===== config.mk =====
export PLATFORM = asap7
export DESIGN_NAME = mdu_sequencer
export DESIGN_NICKNAME = d
export VERILOG_FILES = /design/src/rtl/mdu_sequencer_pkg.sv /design/src/rtl/mdu_divider_core.sv /design/src/rtl/mdu_sequencer.sv
export SDC_FILE = /design/constraint.sdc
export NUM_CORES = 2
export LEC_CHECK = 0
export BUFFER_PORTS_ARGS = -buffer_cell BUFx2_ASAP7_75t_R
export CORE_MARGIN = 1.5
export CORE_UTILIZATION = 60
export CORNER = TC
export CTS_CLUSTER_DIAMETER = 40
export DETAILED_ROUTE_END_ITERATION = 8
export GPL_TIMING_DRIVEN = 0
export HOLD_SLACK_MARGIN = 2.0
export PLACE_DENSITY = 0.82
export SYNTH_ARGS = -nofsm -noshare
export SYNTH_HDL_FRONTEND = slang
export SYNTH_HIERARCHICAL = 1
export SYNTH_MINIMUM_KEEP_SIZE = 0
export SYNTH_SLANG_ARGS = --single-unit

===== constraint.sdc =====
# times in ps, capacitances in fF
create_clock -name clock -period 1870 [get_ports clock]
set_input_delay 374 -clock clock [delete_from_list [all_inputs] [get_ports clock]]
set_output_delay 374 -clock clock [all_outputs]
set_load 0.5 [all_outputs]

===== src/rtl/mdu_sequencer_pkg.sv =====
// Shared types and constants for the multiply/divide sequencer and its divider core.
package mdu_sequencer_pkg;

  typedef enum logic [3:0] {
    MDU_NONE    = 4'd0,
    MDU_READ_HI = 4'd1,
    MDU_READ_LO = 4'd2,
    MDU_MTHI    = 4'd3,
    MDU_MTLO    = 4'd4,
    MDU_MULT    = 4'd5,
    MDU_MULTU   = 4'd6,
    MDU_DIV     = 4'd7,
    MDU_DIVU    = 4'd8,
    MDU_MADD    = 4'd9,
    MDU_MADDU   = 4'd10,
    MDU_MSUB    = 4'd11,
    MDU_MSUBU   = 4'd12
  } mdu_operation_t;

  typedef enum logic [1:0] {
    ST_IDLE    = 2'd0,
    ST_MUL     = 2'd1,
    ST_DIV     = 2'd2,
    ST_DIV_FIX = 2'd3
  } mdu_state_t;

  localparam int          MDU_DIV_CYCLES    = 33;
  localparam logic [31:0] MDU_DIV0_QUOTIENT = 32'hFFFF_FFFF;

  // Full 64-bit product; operands are extended to 64 bits before multiplying.
  function automatic logic [63:0] mdu_product(input logic [31:0] a,
                                              input logic [31:0] b,
                                              input logic        is_signed);
    logic [63:0] a_ext;
    logic [63:0] b_ext;
    a_ext = is_signed ? {{32{a[31]}}, a} : {32'd0, a};
    b_ext = is_signed ? {{32{b[31]}}, b} : {32'd0, b};
    return a_ext * b_ext;
  endfunction

endpackage


===== src/rtl/mdu_divider_core.sv =====
// Radix-2 restoring divider datapath: load latches magnitudes and signs, each step
// produces one quotient bit, and the outputs carry the sign-corrected results.
module mdu_divider_core
  import mdu_sequencer_pkg::*;
#(
  parameter int XLEN = 32
) (
  input  logic            clock,
  input  logic            reset,
  input  logic            load,
  input  logic            step,
  input  logic            is_signed,
  input  logic [XLEN-1:0] dividend,
  input  logic [XLEN-1:0] divisor,
  output logic [XLEN-1:0] quotient,
  output logic [XLEN-1:0] remainder
);

  logic [XLEN-1:0] rem_q, rem_d;
  logic [XLEN-1:0] quo_q, quo_d;
  logic [XLEN-1:0] dsr_q, dsr_d;
  logic            q_neg_q, q_neg_d;
  logic            r_neg_q, r_neg_d;
  logic            zero_q, zero_d;

  logic            a_neg, b_neg;
  logic [XLEN:0]   shifted;
  logic [XLEN:0]   diff;

  always_comb begin
    rem_d   = rem_q;
    quo_d   = quo_q;
    dsr_d   = dsr_q;
    q_neg_d = q_neg_q;
    r_neg_d = r_neg_q;
    zero_d  = zero_q;
    a_neg   = is_signed & dividend[XLEN-1];
    b_neg   = is_signed & divisor[XLEN-1];
    shifted = {rem_q, quo_q[XLEN-1]};
    diff    = shifted - {1'b0, dsr_q};
    if (load) begin
      quo_d   = a_neg ? -dividend : dividend;
      dsr_d   = b_neg ? -divisor : divisor;
      rem_d   = '0;
      q_neg_d = a_neg ^ b_neg;
      r_neg_d = a_neg;
      zero_d  = (divisor == '0);
    end else if (step) begin
      // A clear borrow bit means the trial subtraction fits.
      if (!diff[XLEN]) begin
        rem_d = diff[XLEN-1:0];
        quo_d = {quo_q[XLEN-2:0], 1'b1};
      end else begin
        rem_d = shifted[XLEN-1:0];
        quo_d = {quo_q[XLEN-2:0], 1'b0};
      end
    end
  end

  always_ff @(posedge clock or posedge reset) begin
    if (reset) begin
      rem_q   <= '0;
      quo_q   <= '0;
      dsr_q   <= '0;
      q_neg_q <= 1'b0;
      r_neg_q <= 1'b0;
      zero_q  <= 1'b0;
    end else begin
      rem_q   <= rem_d;
      quo_q   <= quo_d;
      dsr_q   <= dsr_d;
      q_neg_q <= q_neg_d;
      r_neg_q <= r_neg_d;
      zero_q  <= zero_d;
    end
  end

  // Divide-by-zero forces the all-ones quotient; the remainder naturally equals the dividend.
  assign quotient  = zero_q ? MDU_DIV0_QUOTIENT : (q_neg_q ? -quo_q : quo_q);
  assign remainder = r_neg_q ? -rem_q : rem_q;

endmodule


===== src/rtl/mdu_sequencer.sv =====
// Multiply/divide sequencer owning HI/LO; fixed-latency multiply, 33-cycle divide.
// Optional MADD/MSUB accumulate ops are built only when MDU_MADD_EN is defined.
module mdu_sequencer
  import mdu_sequencer_pkg::*;
#(
  parameter int MUL_LATENCY = 5,
  parameter int XLEN        = 32
) (
  input  logic            clock,
  input  logic            reset,
  input  logic            start,
  input  mdu_operation_t  operation,
  input  logic [XLEN-1:0] operand1,
  input  logic [XLEN-1:0] operand2,
  output logic            busy,
  output logic [XLEN-1:0] dataRead,
  output logic [XLEN-1:0] hi,
  output logic [XLEN-1:0] lo
);

  mdu_state_t        state_q, state_d;
  logic              busy_q, busy_d;
  logic [4:0]        cnt_q, cnt_d;
  logic [XLEN-1:0]   hi_q, hi_d;
  logic [XLEN-1:0]   lo_q, lo_d;
  logic [2*XLEN-1:0] prod_q, prod_d;
`ifdef MDU_MADD_EN
  logic              acc_en_q, acc_en_d;
  logic              acc_sub_q, acc_sub_d;
`endif

  logic              div_load;
  logic              div_step;
  logic              div_signed;
  logic [XLEN-1:0]   div_quo;
  logic [XLEN-1:0]   div_rem;

  always_comb begin
    state_d    = state_q;
    busy_d     = busy_q;
    cnt_d      = cnt_q;
    hi_d       = hi_q;
    lo_d       = lo_q;
    prod_d     = prod_q;
    div_load   = 1'b0;
    div_step   = 1'b0;
    div_signed = (operation == MDU_DIV);
`ifdef MDU_MADD_EN
    acc_en_d   = acc_en_q;
    acc_sub_d  = acc_sub_q;
`endif
    case (state_q)
      ST_IDLE: begin
        if (start) begin
          case (operation)
            MDU_MTHI: hi_d = operand1;
            MDU_MTLO: lo_d = operand1;
            MDU_MULT, MDU_MULTU: begin
              prod_d  = mdu_product(operand1, operand2, operation == MDU_MULT);
              state_d = ST_MUL;
              busy_d  = 1'b1;
              cnt_d   = 5'(MUL_LATENCY - 1);
`ifdef MDU_MADD_EN
              acc_en_d = 1'b0;
`endif
            end
`ifdef MDU_MADD_EN
            MDU_MADD, MDU_MADDU, MDU_MSUB, MDU_MSUBU: begin
              prod_d    = mdu_product(operand1, operand2,
                                      operation == MDU_MADD || operation == MDU_MSUB);
              state_d   = ST_MUL;
              busy_d    = 1'b1;
              cnt_d     = 5'(MUL_LATENCY - 1);
              acc_en_d  = 1'b1;
              acc_sub_d = (operation == MDU_MSUB || operation == MDU_MSUBU);
            end
`endif
            MDU_DIV, MDU_DIVU: begin
              div_load = 1'b1;
              state_d  = ST_DIV;
              busy_d   = 1'b1;
              cnt_d    = 5'(MDU_DIV_CYCLES - 2);
            end
            default: ;
          endcase
        end
      end
      ST_MUL: begin
        if (cnt_q == '0) begin
          state_d = ST_IDLE;
          busy_d  = 1'b0;
`ifdef MDU_MADD_EN
          if (acc_en_q)
            {hi_d, lo_d} = acc_sub_q ? ({hi_q, lo_q} - prod_q) : ({hi_q, lo_q} + prod_q);
          else
            {hi_d, lo_d} = prod_q;
`else
          {hi_d, lo_d} = prod_q;
`endif
        end else begin
          cnt_d = cnt_q - 5'd1;
        end
      end
      ST_DIV: begin
        div_step = 1'b1;
        if (cnt_q == '0) state_d = ST_DIV_FIX;
        else             cnt_d   = cnt_q - 5'd1;
      end
      ST_DIV_FIX: begin
        lo_d    = div_quo;
        hi_d    = div_rem;
        state_d = ST_IDLE;
        busy_d  = 1'b0;
      end
      default: state_d = ST_IDLE;
    endcase
  end

  always_ff @(posedge clock or posedge reset) begin
    if (reset) begin
      state_q   <= ST_IDLE;
      busy_q    <= 1'b0;
      cnt_q     <= '0;
      hi_q      <= '0;
      lo_q      <= '0;
      prod_q    <= '0;
`ifdef MDU_MADD_EN
      acc_en_q  <= 1'b0;
      acc_sub_q <= 1'b0;
`endif
    end else begin
      state_q   <= state_d;
      busy_q    <= busy_d;
      cnt_q     <= cnt_d;
      hi_q      <= hi_d;
      lo_q      <= lo_d;
      prod_q    <= prod_d;
`ifdef MDU_MADD_EN
      acc_en_q  <= acc_en_d;
      acc_sub_q <= acc_sub_d;
`endif
    end
  end

  mdu_divider_core #(.XLEN(XLEN)) u_div (
    .clock     (clock),
    .reset     (reset),
    .load      (div_load),
    .step      (div_step),
    .is_signed (div_signed),
    .dividend  (operand1),
    .divisor   (operand2),
    .quotient  (div_quo),
    .remainder (div_rem)
  );

  assign busy     = busy_q;
  assign hi       = hi_q;
  assign lo       = lo_q;
  assign dataRead = (operation == MDU_READ_HI) ? hi_q : lo_q;

endmodule


==> run summary <==
Synth area leader = FAx1
Port Buffers = 167
Drt wl/cell = 2.90 um
Max Buffers Root-to-Sink = 3
Site Rows = 145
Final number of max-transition violations = 0
Post-synth cell types = 44
Width of the die = 42.3 um
Tmin final = 1824 ps
# clock sinks = 235
Share of cells above drive strength 1 = 38.8%
Gp weighted congestion = 0.691
ANT cells = 0
Critical path endpoint category = register
Hold-fix buffers at CTS = 0
GRT Residual Overflow = 0
Vias in the first global route = 65,280
Filler Cell Count = 7,597
Max Freq = 548 MHz
Drt pass-1 iters = 4
Clock tree from TritonCTS = built
CP peak stage delay = 116 ps
I/O Pins = 168
M4 WL = 5720 um
Clock latency at the later pin of the worst-skew pair = 87 ps
Share of the synthesized area in the top cell type = 27.3%
Die area = 0.00179 sq mm
Final period util = 97.5%
Nets = 10,154
DRT Wirelength = 26,800 um
M2 wire length = 6490 um
Worst hold path type = reg -> reg
WL M3 = 12,800 um
Mapped cell area = 927 sq um
Synth-to-Final Area Change = 4.50%
Post-detail-place hpwl = 23,300 um
Status = complete, no violations
Setup CP Type = in -> reg
Die Span Y = 42.3 um
Worst Skew = 8.84 ps
Syn Inst Count = 8,409
RSZ-0062 raised after global routing = no
Top area cells in the synthesized netlist = FAx1 27%, INVx1 11%, AND2x2 11%, DFFASRHQNx1 9.6%, XNOR2x2 9.5%
1st-iter DRT viols = 2,030
First-pass GRT wire length = 39,100 um
Startpoint types = input port
Placed Area = 962 sq um
Final Hold Viols = 0
Vias = 70,803
Syn Area/Cell = 0.110 sq um
R2R Setup Slk = 1271 ps
Synth async-reset ratio = 100%
Yosys warnings = 33
Largest net degree at the start of global routing = 53
Max FO, Critical Path = 10
Relative slew slack = 7.09%
Vias per cell = 7.68
DRC viols = 0
CP Data Required Time = 1935 ps
Flop and latch count out of synthesis = 235
Crit path max-delay cell type = FAx1
Cts bufs inserted = 14
Final setup vio count = 0
Actual slew at the worst max-slew pin = 297 ps
Ys flop type = DFFASRHQNx1
Initial core utilization = 60.3%
Cell mode on critical path = FAx1
Reg clk slew, reported paths = 16 ps
Cell area after layout = 969 sq um
H-tree depth = 1
Max Cap Viol = 0
Sequential fraction of the synthesis area = 9.61%
ANT nets after route = 0
CP arrival = 1889 ps
Core area = 0.00154 sq mm
Root buffer cell = BUFx8
Gr usage total = 17.8%
[final cells by class]
type                    instances  area, sq um  share of cell area, %
multi-input cells            5387          703                   72.5
inverters                    2325          102                   10.5
flip-flops and latches        235         89.1                   9.19
plain buffers                 459         33.8                   3.48
repair buffers                188         15.4                   1.59
well taps                     363         10.6                   1.09
tie cells                     235         10.3                   1.06
clock buffers                  16         4.55                  0.469
clock inverters                 8        0.991                  0.102
[routing by layer]
| layer | share of wire (%) | track usage, % |
|---|---|---|
| M3 | 48 | 36.0 |
| M7 | 0.21 | 0.313 |
| M4 | 21 | 9.43 |
| M6 | 0.28 | 0.137 |
| M2 | 24 | 35.9 |
| M5 | 5.9 | 5.89 |
[cell families after synthesis]
family	after synthesis	synth area share (%)
buffers and inverters	2785	14.6
adders and majority gates	1442	30.1
DFF	235	9.61
AOI/OAI and AO/OA	882	10.1
other	2	0.00943
and+or+nand+nor	2253	21.5
xor gates and xnor gates	810	14.0
[worst paths after layout]
path                                                 start                           to  cells after the start
worst max register to register  u_div/quo_q[3]$_DFFE_PP0P_           lo[31]$_DFFE_PP0P_                     13
worst min register to register       prod_q[6]$_DFFE_PP0P_        prod_q[6]$_DFFE_PP0P_                      1
worst min-delay path                 prod_q[6]$_DFFE_PP0P_        prod_q[6]$_DFFE_PP0P_                      1
max in group asynchronous                            reset  u_div/quo_q[27]$_DFFE_PP0P_                      4
worst max-delay path                          operation[1]       prod_q[61]$_DFFE_PP0P_                     36
min in group asynchronous                            reset            hi[8]$_DFFE_PP0P_                      2
[cell usage after synthesis, drive strengths merged, types with 6 or more instances]
library cell and n:
FA 1238, BUF 460, AOI211 10, AND4 43, MAJ 204, AO22 14
AO21 198, NOR3 10, AO32 17, AND5 6, OA211 64, AOI21 51
INV 2325, XOR2 257, AO221 25, OR5 7, OR3 108, XNOR2 553
OR2 104, OR4 17, DFFASRHQN 235, OA21 425, OAI21 56, AND3 205
NOR2 123, NAND2 485, AND2 1141
[placed cells by master, fill, tap and decap left out, drive strengths merged, types with 14 or more instances in the layout]
cell,synthesis,final
FA,1238,1238
DFFASRHQN,235,235
TIEHI,2,235
NAND2,485,485
AO221,25,25
OR4,17,17
XOR2,257,257
AO22,14,14
MAJ,204,204
OAI21,56,56
OA211,64,64
OA21,425,425
XNOR2,553,553
AO32,17,17
NOR2,123,123
AND4,43,43
AOI21,51,51
AND2,1141,1141
INV,2325,2332
AND3,205,205
OR2,104,104
OR3,108,108
BUF,460,663
AO21,198,198
[critical path: cells and delay by family]
family,cells,cell delay [ps]
adder cells (fa/ha/maj),11,729
XOR/XNOR,2,80
buffers and inverters,15,449
AND/OR/NAND/NOR,4,134
AO/OA/AOI/OAI,4,106
[flip-flops by register name, indices dropped and copies added, names as in the netlist]
name / flops
u_div/quo_q: 32
cnt_q: 5
u_div/zero_q: 1
prod_q: 64
u_div/rem_q: 32
busy: 1
state_q: 2
u_div/q_neg_q: 1
lo: 32
hi: 32
u_div/r_neg_q: 1
u_div/dsr_q: 32
[per-stage QoR]
step | hold slack, ps | instances | utilization, % | setup TNS [ps] | worst slack, ps
final | 65.7 | 9216 | 63.0 | 0 | 45.9
after global routing | 67.7 | 9216 | 63.0 | 0 | 17.2
after CTS | 65.0 | 9207 | 63.0 | 0 | 5.89
after detailed placement | 65.3 | 9178 | 62.6 | -2397 | -238
after global placement | 65.2 | 9172 | 62.5 | -2121 | -229
after floorplan | 56.9 | 8642 | - | 0 | 95.5
[repair_timing]
action	4_1_cts	5_1_grt
resized for setup	0	1
endpoints found under the setup margin	12	14
pin swaps	2	6
setup buffers	5	10
Power is left out: the tool's default activity adds up to more than one toggle a clock period on the data nets, which glitch-free logic cannot reach.
